<file path="config.mk">
export PLATFORM = asap7
export DESIGN_NAME = l_basic_op_unit
export DESIGN_NICKNAME = d
export VERILOG_FILES = /design/src/rtl/l_basic_op_unit.sv
export SDC_FILE = /design/constraint.sdc
export NUM_CORES = 1
export LEC_CHECK = 0
export BUFFER_PORTS_ARGS = -buffer_cell BUFx2_ASAP7_75t_R
export CAP_MARGIN = 15
export CORE_MARGIN = 1.2
export CORE_UTILIZATION = 45
export CORNER = TC
export DETAILED_ROUTE_END_ITERATION = 6
export SYNTH_ARGS = -nofsm -noshare
export SYNTH_HDL_FRONTEND = slang
export SYNTH_SLANG_ARGS = --single-unit
</file>
<file path="constraint.sdc">
# times in ps, capacitances in fF
create_clock -name clk -period 1400 [get_ports clk]
set_clock_uncertainty 15 [all_clocks]
set_input_delay 210 -clock clk [delete_from_list [all_inputs] [get_ports clk]]
set_output_delay 210 -clock clk [all_outputs]
set_load 2 [all_outputs]
</file>
<file path="src/rtl/l_basic_op_unit.sv">
// Registered G.729 basic-operator unit: saturating L_add, L_mult and L_shr.
// Define L_BASIC_OP_STICKY_OVF_EN for a sticky overflow flag cleared by ovf_clr.
module l_basic_op_unit (
   input  logic        clk,
   input  logic        reset,
   input  logic        start,
   input  logic [1:0]  op,
   input  logic [31:0] a,
   input  logic [31:0] b,
   input  logic        ovf_clr,
   output logic [31:0] result,
   output logic        overflow,
   output logic        done
);

   typedef enum logic {StIdle, StDone} stateT;

   localparam logic [31:0] MaxPos = 32'h7FFF_FFFF;
   localparam logic [31:0] MaxNeg = 32'h8000_0000;

   stateT       state;
   logic [31:0] addSum, addRes, multA, multB, multProd, multRes;
   logic [31:0] shrRes, shlRes, shRes, opRes;
   logic [63:0] shlWide;
   logic [16:0] shlMag;
   logic [4:0]  shrAmt;
   logic        addOvf, multOvf, shlFits, shlOvf, shOvf, opOvf;

   // L_add
   assign addSum = a + b;
   assign addOvf = (a[31] == b[31]) && (addSum[31] != a[31]);
   assign addRes = addOvf ? (a[31] ? MaxNeg : MaxPos) : addSum;

   // L_mult: only 0x8000 * 0x8000 can exceed the doubled-product range
   assign multA    = {{16{a[15]}}, a[15:0]};
   assign multB    = {{16{b[15]}}, b[15:0]};
   assign multProd = multA * multB;
   assign multOvf  = (a[15:0] == 16'h8000) && (b[15:0] == 16'h8000);
   assign multRes  = multOvf ? MaxPos : (multProd << 1);

   // L_shr: counts of 31 and above fill with the sign bit
   assign shrAmt = (b[14:5] != 10'd0 || b[4:0] == 5'd31) ? 5'd31 : b[4:0];
   assign shrRes = $signed(a) >>> shrAmt;

   // Negative count: left shift by the magnitude; -32768 yields 32768
   assign shlMag  = 17'd0 - {b[15], b[15:0]};
   assign shlWide = {{32{a[31]}}, a} << shlMag[4:0];
   assign shlFits = (shlMag[16:5] == 12'd0) &&
                    ((&shlWide[63:31]) || !(|shlWide[63:31]));
   assign shlOvf  = (a != 32'd0) && !shlFits;
   assign shlRes  = (a == 32'd0) ? 32'd0 :
                    shlFits      ? shlWide[31:0] :
                    a[31]        ? MaxNeg : MaxPos;

   assign shRes = b[15] ? shlRes : shrRes;
   assign shOvf = b[15] & shlOvf;

   always_comb begin
      opRes = 32'd0;
      opOvf = 1'b0;
      unique case (op)
         2'b00: begin
            opRes = addRes;
            opOvf = addOvf;
         end
         2'b01: begin
            opRes = multRes;
            opOvf = multOvf;
         end
         2'b10: begin
            opRes = shRes;
            opOvf = shOvf;
         end
         default: begin
            opRes = 32'd0;
            opOvf = 1'b0;
         end
      endcase
   end

`ifndef L_BASIC_OP_STICKY_OVF_EN
   logic unusedOvfClr;
   assign unusedOvfClr = ovf_clr;
`endif

   always_ff @(posedge clk or posedge reset) begin
      if (reset) begin
         state    <= StIdle;
         result   <= 32'd0;
         overflow <= 1'b0;
      end else if (start) begin
         state  <= StDone;
         result <= opRes;
`ifdef L_BASIC_OP_STICKY_OVF_EN
         overflow <= (overflow & ~ovf_clr) | opOvf;
`else
         overflow <= opOvf;
`endif
      end else begin
         state <= StIdle;
`ifdef L_BASIC_OP_STICKY_OVF_EN
         if (ovf_clr) overflow <= 1'b0;
`endif
      end
   end

   assign done = (state == StDone);

endmodule

</file>
==> results of run 1 <==
-- cells by family after synthesis --
family	Yosys count
AOI/OAI and AO/OA	606
xor gates and xnor gates	223
adders and majority gates	302
buffers and inverters	607
DFF	34
other	1
and+or+nand+nor	724
-- through the flow --
stage,std cells,total power [mW]
2_1_floorplan,2530,1.495
3_3_place_gp,2638,1.695
3_5_place_dp,2638,1.701
4_1_cts,2646,1.731
5_1_grt,2647,1.805
6_report,2647,1.734
-- cell type report --
type | instances | share of cell area (%)
tap | 180 | 1.912
multi-input combinational | 1855 | 82.48
timing repair buffer | 115 | 3.166
sequential | 34 | 4.696
inverter | 421 | 6.725
tie | 34 | 0.5418
clock buffer | 8 | 0.4834
-- worst register-to-register path: cells and delay by family, from the launching register on --
family,cells,stage delay (ps)
compound gates,1,12
flops,1,62
simple gates,1,27
-- synth_stat cells, types with 5 or more instances --
library cell               n  area [um^2]
INVx1_ASAP7_75t_R        419        18.33
AND2x2_ASAP7_75t_R       294        25.72
FAx1_ASAP7_75t_R         227        46.34
AO21x1_ASAP7_75t_R       176        15.40
BUFx2_ASAP7_75t_R        170        12.39
XNOR2x2_ASAP7_75t_R      122        19.57
OA21x2_ASAP7_75t_R       120        12.25
OA211x2_ASAP7_75t_R      114        13.30
NAND2x1_ASAP7_75t_R      110        9.623
XOR2x2_ASAP7_75t_R       101        16.20
OR2x2_ASAP7_75t_R         82        7.173
MAJx2_ASAP7_75t_R         75        9.842
OR3x1_ASAP7_75t_R         57        4.986
NOR2x1_ASAP7_75t_R        56        4.899
AND3x1_ASAP7_75t_R        54        4.724
OAI21x1_ASAP7_75t_R       50        5.832
AO221x1_ASAP7_75t_R       39        5.686
DFFASRHQNx1_ASAP7_75t_R   34        12.89
AOI21x1_ASAP7_75t_R       26        3.033
OR4x1_ASAP7_75t_R         24        2.449
OA22x2_ASAP7_75t_R        23        3.353
AND4x1_ASAP7_75t_R        20        2.041
OR5x1_ASAP7_75t_R         14        1.633
AOI211x1_ASAP7_75t_R      12        2.100
AO211x2_ASAP7_75t_R       11        2.566
BUFx3_ASAP7_75t_R          7       0.6124
AO22x1_ASAP7_75t_R         6       0.7873
AO32x1_ASAP7_75t_R         6       0.6998
AOI22x1_ASAP7_75t_R        6       0.8748
BUFx6f_ASAP7_75t_R         6       0.8748
AOI221x1_ASAP7_75t_R       5        1.021
-- worst max path at each step --
stage               startpoint                     end  depth (start not counted)
floorplan                 b[1]  result[31]$_DFFE_PP0P_                         28
global placement          a[3]  result[31]$_DFFE_PP0P_                         24
detailed placement        a[3]  result[31]$_DFFE_PP0P_                         24
CTS                       a[3]  result[31]$_DFFE_PP0P_                         24
global route              a[3]  result[31]$_DFFE_PP0P_                         24
finish                    a[3]  result[31]$_DFFE_PP0P_                         24
-- registers in the layout (all words and copies together) (netlist names) --
| register | cells |
|---|---|
| overflow | 1 |
| result | 32 |
| done | 1 |
-- where the power goes --
part | internal (mW) | switching (mW)
logic | 0.824 | 0.831
clock network | 0.0182 | 0.0101
registers | 0.0458 | 0.00489
total | 0.888 | 0.846
-- metal layers --
layer	vias up	global-route usage (%)
M7	-	0
M5	0	2.046
M3	1627	25.19
M6	0	0
M1	7567	-
M2	12670	29.31
M4	106	3.018
==> impl_metrics.csv, run 1 <==
group,metric,value,unit
status,status,"finished clean",
setup_path,cpMostUsedCell,"FAx1_ASAP7_75t_R",
clock_network,cts_num_sinks,34,
logic_synthesis,ys_seq_elements,34,
drt,detail_route.vias_per_cell,8.298,
cells_and_area,combined_area_of_the_multi_input_logic_cells,226.4,um^2
setup_path,worst_ep_required_time,1415,ps
drt,wire_per_inst,2.880,um
clock_network,worst_skew_pair.late_latency,47,ps
setup_path,critPathArrivalTime,1215,ps
clock_network,cts_post_setup_buffers_inserted,0,
cells_and_area,drive_above_1_share,43.82,%
clock_network,cts-resized-gates,0,
power_and_ir_drop,p_per_area,6317,nW/um^2
sta,final_hold_viol_count,0,
setup_path,worst-path-buf-inv,4,
drt,m4_length,938,um
global_routing,via_count_of_the_first_global_routing_pass,19810,
setup_path,category_of_cells_accounting_for_the_largest_share_of_critical_path_delay,"adder cells",
clock_network,hold_buffers,0,
clock_network,cts-htree-levels,2,
place,pre_cts_ws,161.8,ps
global_routing,overall_global_routing_resource_usage,12.29,%
cells_and_area,layout_commonest_cell,"INVx1_ASAP7_75t_R",
logic_synthesis,synth_xor_area_share,13.14,%
cells_and_area,final_net_count,2763,
cells_and_area,regArea,12.89,um^2
global_routing,wire_length_of_the_first_global_routing_pass,11.39,mm
logic_synthesis,synth_compound_area_share,25.46,%
logic_synthesis,mappedNetlistArea,272.3,um^2
sta,final.period_utilization,85.77,%
hold_path,whs_path_depth,1,
logic_synthesis,synth_flop_cell,"DFFASRHQNx1_ASAP7_75t_R",
drt,via_count,21970,
floorplan,design.core.area,595.7,um^2
drt,initialDrtViolationCount,564,
drt,drc,0,
cells_and_area,design_area,274.5,um^2
logic_synthesis,postSynthAreaPerCell,0.1090,um^2
drt,ant_nets,0,
cells_and_area,final_util,46.07,%
cells_and_area,fillerInstances,3214,
power_and_ir_drop,static-leakage-power,194.3,nW
setup_path,critPathLaunchType,"input port",
cells_and_area,mostFrequentLayoutCells,"INVx1_ASAP7_75t_R, AND2x2_ASAP7_75t_R, FAx1_ASAP7_75t_R, AO21x1_ASAP7_75t_R, XNOR2x2_ASAP7_75t_R",
clock_network,clock_tree_from_tritoncts,"done",
floorplan,std_cell_rows,90,
setup_path,end_kind,"flop",
logic_synthesis,synth_adder_area_share,20.63,%
sta,worst_slew_pin_slew,270.9,ps
hold_path,hold_path.startpoint,"result[18]$_DFFE_PP0P_",
logic_synthesis,async_s_r_ff_share_synth,100.0,%
logic_synthesis,yosysSeqAreaShare,4.734,%
floorplan,die_width,27.00,um
power_and_ir_drop,ir_drop,0.004267,V
setup_path,worstReg2RegEnd,"result[29]$_DFFE_PP0P_",
drt,detailroute.wirelength.m3,3.724,mm
sta,timing.setup.tns,0,ps
clock_network,cts.reportedPaths.clkPinSlew,14,ps
setup_path,worst-r2r-setup-slack,1266,ps
cells_and_area,area_growth_syn_to_layout,0.8036,%
global_routing,overflow,0,
logic_synthesis,synthCells,2497,
place,port_buffers,102,
sta,hold_ws,42.01,ps
drt,firstDrtPassIters,4,
logic_synthesis,synth_unique_cells,48,
place,place.gp.congestion,0.6316,
place,dpl_cell_area,273.0,um^2
setup_path,cpMaxStageDelayCell,"FAx1_ASAP7_75t_R",
clock_network,root_buffer,"BUFx8_ASAP7_75t_R",
drt,wl_m2,2.763,mm
floorplan,die_height,27.00,um
setup_path,cp_cell_sequence,"BUFx2, AND2x2, FAx1, INVx1, FAx1, INVx1, AND3x1, FAx1, XOR2x2, FAx1, INVx1, FAx1, MAJx2, MAJx2, OA21x2, OA21x2, OAI21x1, AOI21x1, OA21x2, MAJx2, MAJx2, XNOR2x2, AO221x1, OA21x2",
sta,highest_clock_rate,0.8328,GHz
setup_path,worst-path-max-fanout,24,
sta,max-slew-margin-rel,15.36,%
logic_synthesis,largest_family_of_logic_cells_by_synthesized_area,"compound AO/OA/AOI/OAI gates",
setup_path,crit_type,"in2reg",
clock_network,numCtsBuffers,5,
setup_path,crit-reg2reg-launch,"result[29]$_DFFE_PP0P_",
floorplan,die-area,728.9,um^2
hold_path,hold-path-endpoint,"result[18]$_DFFE_PP0P_",
place,dpl.hpwl,6.049,mm
sta,final_critical_path_setup_slack,199.3,ps
floorplan,initial_utilization,45.70,%
hold_path,timing.hold.worst.class,"reg2reg",
sta,finalMaxSlewViolations,0,
floorplan,floorplan.io_pins,104,
global_routing,maximum_number_of_pins_on_one_net_before_global_route_repair,52,
drt,routed_wire_length,7.623,mm
sta,unrepaired_setup_endpoints_after_global_routing,"no",
logic_synthesis,yosys.area_share.simple,23.91,%
cells_and_area,antenna_cells_inserted,0,
logic_synthesis,synth_warnings,1,
setup_path,timing.critical_path.slowest_cell_delay,103,ps
setup_path,worst_r2r_path_depth,2,
clock_network,clock_path_buffers,2,
sta,report.final.setup_viol,0,
run,drv.max_cap_violation_count,0,
sta,min_period,1201,ps
drt,top_layer_used,"M5",
Note: power is estimated with default switching activity, not from simulation.
==> inputs of run 2 (changes only) <==
Settings changed: CTS_BUF_LIST set to BUFx4_ASAP7_75t_R.
==> impl_metrics.csv, run 2 (synthesis gave the netlist of run 1 again) <==
group,metric,value,unit
status,status,"finished clean",
setup_path,critPathLaunchType,"input port",
global_routing,overflow,0,
cells_and_area,mostFrequentLayoutCells,"INVx1_ASAP7_75t_R, AND2x2_ASAP7_75t_R, FAx1_ASAP7_75t_R, AO21x1_ASAP7_75t_R, XNOR2x2_ASAP7_75t_R",
setup_path,crit_type,"in2reg",
floorplan,initial_utilization,45.70,%
sta,worst_slew_pin_slew,266.1,ps
setup_path,critPathArrivalTime,1213,ps
cells_and_area,final_net_count,2763,
clock_network,root_buffer,"BUFx4_ASAP7_75t_R",
sta,report.final.setup_viol,0,
floorplan,die_height,27.00,um
global_routing,wire_length_of_the_first_global_routing_pass,11.39,mm
setup_path,cpMaxStageDelayCell,"FAx1_ASAP7_75t_R",
clock_network,clock_path_buffers,2,
hold_path,hold_path.startpoint,"result[18]$_DFFE_PP0P_",
cells_and_area,design_area,273.9,um^2
floorplan,floorplan.io_pins,104,
drt,detail_route.vias_per_cell,8.237,
setup_path,crit-reg2reg-launch,"result[29]$_DFFE_PP0P_",
floorplan,design.core.area,595.7,um^2
drt,wl_m2,2.751,mm
power_and_ir_drop,static-leakage-power,193.3,nW
floorplan,std_cell_rows,90,
drt,initialDrtViolationCount,563,
sta,finalMaxSlewViolations,0,
hold_path,timing.hold.worst.class,"reg2reg",
setup_path,cpMostUsedCell,"FAx1_ASAP7_75t_R",
drt,m4_length,933,um
sta,max-slew-margin-rel,16.86,%
clock_network,hold_buffers,0,
setup_path,worst-path-max-fanout,24,
sta,final.period_utilization,85.03,%
drt,drc,0,
power_and_ir_drop,internal_power,0.8773,mW
cells_and_area,post_layout_nonfiller_instances,2647,
power_and_ir_drop,clock_power_share,1.0,%
place,numPlacedInstances,2638,
floorplan,die-area,728.9,um^2
clock_network,cts_num_sinks,34,
drt,routed_wire_length,7.600,mm
setup_path,timing.critical_path.slowest_cell_delay,103,ps
place,place.gp.congestion,0.6316,
setup_path,worstReg2RegEnd,"result[29]$_DFFE_PP0P_",
setup_path,worst-r2r-setup-slack,1266,ps
sta,timing.setup.tns,0,ps
setup_path,end_kind,"flop",
hold_path,hold-path-endpoint,"result[18]$_DFFE_PP0P_",
clock_network,numCtsBuffers,5,
sta,final_hold_viol_count,0,
cells_and_area,largest_register_ff_count,32,
place,dpl.hpwl,6.049,mm
drt,wire_per_inst,2.871,um
clock_network,cts-resized-gates,0,
clock_network,cts_post_setup_buffers_inserted,0,
cells_and_area,layout_commonest_cell,"INVx1_ASAP7_75t_R",
cells_and_area,area_growth_syn_to_layout,0.5840,%
drt,detailroute.wirelength.m3,3.710,mm
power_and_ir_drop,sw_frac_of_total,48.97,%
setup_path,worst_ep_required_time,1423,ps
power_and_ir_drop,ir_drop,0.004268,V
sta,highest_clock_rate,0.8401,GHz
clock_network,clock_tree_from_tritoncts,"done",
global_routing,overall_global_routing_resource_usage,12.29,%
drt,via_count,21800,
global_routing,maximum_number_of_pins_on_one_net_before_global_route_repair,52,
cells_and_area,largest_register,"result",
setup_path,worst_r2r_path_depth,2,
clock_network,cts-htree-levels,2,
global_routing,via_count_of_the_first_global_routing_pass,19830,
drt,firstDrtPassIters,4,
clock_network,cts.reportedPaths.clkPinSlew,20,ps
power_and_ir_drop,p_per_area,6279,nW/um^2
sta,unrepaired_setup_endpoints_after_global_routing,"no",
power_and_ir_drop,p_seq_share,2.9,%
setup_path,cp_cell_sequence,"BUFx2, AND2x2, FAx1, INVx1, FAx1, INVx1, AND3x1, FAx1, XOR2x2, FAx1, INVx1, FAx1, MAJx2, MAJx2, OA21x2, OA21x2, OAI21x1, AOI21x1, OA21x2, MAJx2, MAJx2, XNOR2x2, AO221x1, OA21x2",
sta,min_period,1190,ps
power_and_ir_drop,switching_power,0.8423,mW
place,port_buffers,102,
power_and_ir_drop,comb_power_share,96.0,%
place,dpl_cell_area,273.0,um^2
cells_and_area,antenna_cells_inserted,0,
clock_network,worst_skew_pair.late_latency,56,ps
drt,top_layer_used,"M7",
drt,ant_nets,0,
cells_and_area,drive_above_1_share,43.82,%
floorplan,die_width,27.00,um
run,drv.max_cap_violation_count,0,
cells_and_area,final_util,45.97,%
hold_path,whs_path_depth,1,
==> run 2: critical path: cells and delay by family <==
family                     cells  cell delay [ps]
xor gates and xnor gates       2               76
AOI/OAI and AO/OA              7              191
and+or+nand+nor                2               98
adders and majority gates      9              474
buffers and inverters          4              154
==> run 2: cell type report <==
type,count,area [um^2]
Fill cell,3220,321.9
Multi-Input combinational cell,1855,226.4
Inverter,421,18.46
Sequential cell,34,12.89
Timing Repair Buffer,115,8.690
Tap cell,180,5.249
Tie cell,34,1.487
Clock buffer,6,0.6124
Clock inverter,2,0.1166
==> run 2: worst max-delay path by stage <==
stage,from,to,slack (ps),depth (start not counted)
floorplan,b[1],result[31]$_DFFE_PP0P_,168,28
global placement,a[3],result[31]$_DFFE_PP0P_,172,24
detailed placement,a[3],result[31]$_DFFE_PP0P_,162,24
CTS,a[3],result[31]$_DFFE_PP0P_,217,24
global route,a[3],result[31]$_DFFE_PP0P_,176,24
finish,a[3],result[31]$_DFFE_PP0P_,210,24
==> run 2: power by group through the flow <==
stage	sequential (mW)	clock (mW)	combinational, mW
after detailed placement	0.0514	0	1.65
after CTS	0.0505	0.0179	1.65
after global routing	0.0510	0.0187	1.72
after global placement	0.0513	0	1.64
after floorplan	0.0507	0	1.44
final	0.0505	0.0179	1.65
==> run 2: routing by layer <==
layer  vias to the layer above  GRT usage [%]
M7                           -        0.08391
M6                           2              0
M5                           2          1.986
M4                         127          3.039
M3                        1613          25.17
M2                       12490          29.31
M1                        7567              -
==> run 2: stage by stage <==
stage	worst slack [ps]	hold WS [ps]	power [mW]
after floorplan	167.9	40.07	1.495
after global placement	172.1	42.90	1.695
after detailed placement	161.8	42.68	1.701
after CTS	216.9	42.21	1.720
after global routing	175.7	43.84	1.794
final	209.6	41.84	1.720
==> inputs of run 3 (changes only) <==
Settings changed: RECOVER_POWER set to 100.
==> impl_metrics.csv, run 3 (synthesis gave the netlist of run 1 again) <==
group,metric,value,unit
setup_path,worst-path-max-fanout,24,
hold_path,whs_path_depth,1,
floorplan,die_width,27.00,um
drt,drc,0,
floorplan,floorplan.io_pins,104,
floorplan,design.core.area,595.7,um^2
global_routing,overall_global_routing_resource_usage,12.29,%
clock_network,cts-htree-levels,2,
drt,via_count,21800,
sta,timing.setup.tns,0,ps
hold_path,hold-path-endpoint,"result[18]$_DFFE_PP0P_",
drt,initialDrtViolationCount,563,
clock_network,root_buffer,"BUFx4_ASAP7_75t_R",
global_routing,maximum_number_of_pins_on_one_net_before_global_route_repair,52,
cells_and_area,layout_commonest_cell,"INVx1_ASAP7_75t_R",
cells_and_area,area_growth_syn_to_layout,0.5678,%
drt,detail_route.vias_per_cell,8.237,
clock_network,cts_num_sinks,34,
global_routing,via_count_of_the_first_global_routing_pass,19830,
clock_network,worst_skew_pair.late_latency,56,ps
sta,min_period,1190,ps
clock_network,clock_path_buffers,2,
setup_path,critPathLaunchType,"input port",
clock_network,cts.reportedPaths.clkPinSlew,20,ps
setup_path,critPathArrivalTime,1213,ps
sta,finalMaxSlewViolations,0,
run,drv.max_cap_violation_count,0,
cells_and_area,drive_above_1_share,43.82,%
clock_network,hold_buffers,0,
setup_path,cp_cell_sequence,"BUFx2, AND2x2, FAx1, INVx1, FAx1, INVx1, AND3x1, FAx1, XOR2x2, FAx1, INVx1, FAx1, MAJx2, MAJx2, OA21x2, OA21x2, OAI21x1, AOI21x1, OA21x2, MAJx2, MAJx2, XNOR2x2, AO221x1, OA21x2",
drt,wire_per_inst,2.871,um
global_routing,overflow,0,
drt,routed_wire_length,7.600,mm
setup_path,end_kind,"flop",
setup_path,worstReg2RegEnd,"result[29]$_DFFE_PP0P_",
hold_path,hold_path.startpoint,"result[18]$_DFFE_PP0P_",
power_and_ir_drop,report.power.total,1.720,mW
sta,unrepaired_setup_endpoints_after_global_routing,"no",
cells_and_area,fillerInstances,3223,
cells_and_area,regArea,12.89,um^2
sta,final.period_utilization,85.03,%
setup_path,cpMostUsedCell,"FAx1_ASAP7_75t_R",
cells_and_area,largest_register,"result",
floorplan,initial_utilization,45.70,%
floorplan,std_cell_rows,90,
cells_and_area,largest_register_ff_count,32,
sta,max-slew-margin-rel,14.99,%
setup_path,worst-path-buf-inv,4,
place,port_buffers,102,
cells_and_area,combined_area_of_the_multi_input_logic_cells,226.4,um^2
floorplan,die-area,728.9,um^2
clock_network,numCtsBuffers,5,
cells_and_area,mostFrequentLayoutCells,"INVx1_ASAP7_75t_R, AND2x2_ASAP7_75t_R, FAx1_ASAP7_75t_R, AO21x1_ASAP7_75t_R, XNOR2x2_ASAP7_75t_R",
sta,final_hold_viol_count,0,
clock_network,cts_post_setup_buffers_inserted,0,
clock_network,cts-resized-gates,0,
sta,worst_slew_pin_slew,272.0,ps
place,place.gp.congestion,0.6316,
power_and_ir_drop,static-leakage-power,193.2,nW
clock_network,clock_tree_from_tritoncts,"done",
power_and_ir_drop,ir_drop,0.004268,V
floorplan,die_height,27.00,um
cells_and_area,final_net_count,2763,
status,status,"finished clean",
setup_path,worst_ep_required_time,1423,ps
sta,report.final.setup_viol,0,
power_and_ir_drop,p_per_area,6280,nW/um^2
place,dpl.hpwl,6.049,mm
drt,firstDrtPassIters,4,
hold_path,timing.hold.worst.class,"reg2reg",
drt,ant_nets,0,
setup_path,cpMaxStageDelayCell,"FAx1_ASAP7_75t_R",
setup_path,timing.critical_path.slowest_cell_delay,103,ps
setup_path,category_of_cells_accounting_for_the_largest_share_of_critical_path_delay,"adder cells",
global_routing,wire_length_of_the_first_global_routing_pass,11.39,mm
setup_path,crit_type,"in2reg",
setup_path,worst_r2r_path_depth,2,
setup_path,crit-reg2reg-launch,"result[29]$_DFFE_PP0P_",
sta,highest_clock_rate,0.8401,GHz
setup_path,worst-r2r-setup-slack,1266,ps
cells_and_area,antenna_cells_inserted,0,
[run 3: cell count changes in the layout (fill, tap and decap cells not counted)]
cell | before | now
BUFx2_ASAP7_75t_R | 102 | 105
BUFx3_ASAP7_75t_R | 11 | 8
[run 3: stage by stage]
stage	instance area [um^2]	hold WS [ps]	setup slack (ps)	std cells	utilization, %
3_3_place_gp	273.0	42.90	172.1	2638	45.82
4_1_cts	273.7	42.21	216.9	2646	45.95
3_5_place_dp	273.0	42.68	161.8	2638	45.82
5_1_grt	273.8	43.84	175.7	2647	45.96
2_1_floorplan	273.7	40.07	167.9	2530	-
6_report	273.8	41.84	209.6	2647	45.96
[run 3: report_power, final]
part / switching (mW) / internal (mW) / leakage [nW]
Combinational: 0.828 / 0.824 / 186
Clock: 0.00979 / 0.00806 / 0.819
Sequential: 0.00492 / 0.0455 / 6.12
Total: 0.842 / 0.877 / 193
[run 3: area by class of cell]
class | instances | share of cell area, %
clock buffer | 6 | 0.2236
clock inverter | 2 | 0.04260
inverter | 421 | 6.741
multi-input combinational | 1855 | 82.67
sequential | 34 | 4.707
tap | 180 | 1.917
tie | 34 | 0.5431
timing repair buffer | 115 | 3.157
[run 3: worst max-delay path by stage]
stage | start | endpoint | slack, ps | cells past startpoint
3_5_place_dp | a[3] | result[31]$_DFFE_PP0P_ | 162 | 24
5_1_grt | a[3] | result[31]$_DFFE_PP0P_ | 176 | 24
3_3_place_gp | a[3] | result[31]$_DFFE_PP0P_ | 172 | 24
2_1_floorplan | b[1] | result[31]$_DFFE_PP0P_ | 168 | 28
6_report | a[3] | result[31]$_DFFE_PP0P_ | 210 | 24
4_1_cts | a[3] | result[31]$_DFFE_PP0P_ | 217 | 24
[run 3: layer usage]
metal | global-route usage, % | wire length [um] | up-vias
M7 | 0.08391 | 6 | -
M6 | 0 | 0 | 2
M2 | 29.31 | 2751 | 12490
M5 | 1.986 | 197 | 2
M1 | - | - | 7567
M4 | 3.039 | 933 | 127
M3 | 25.17 | 3710 | 1613
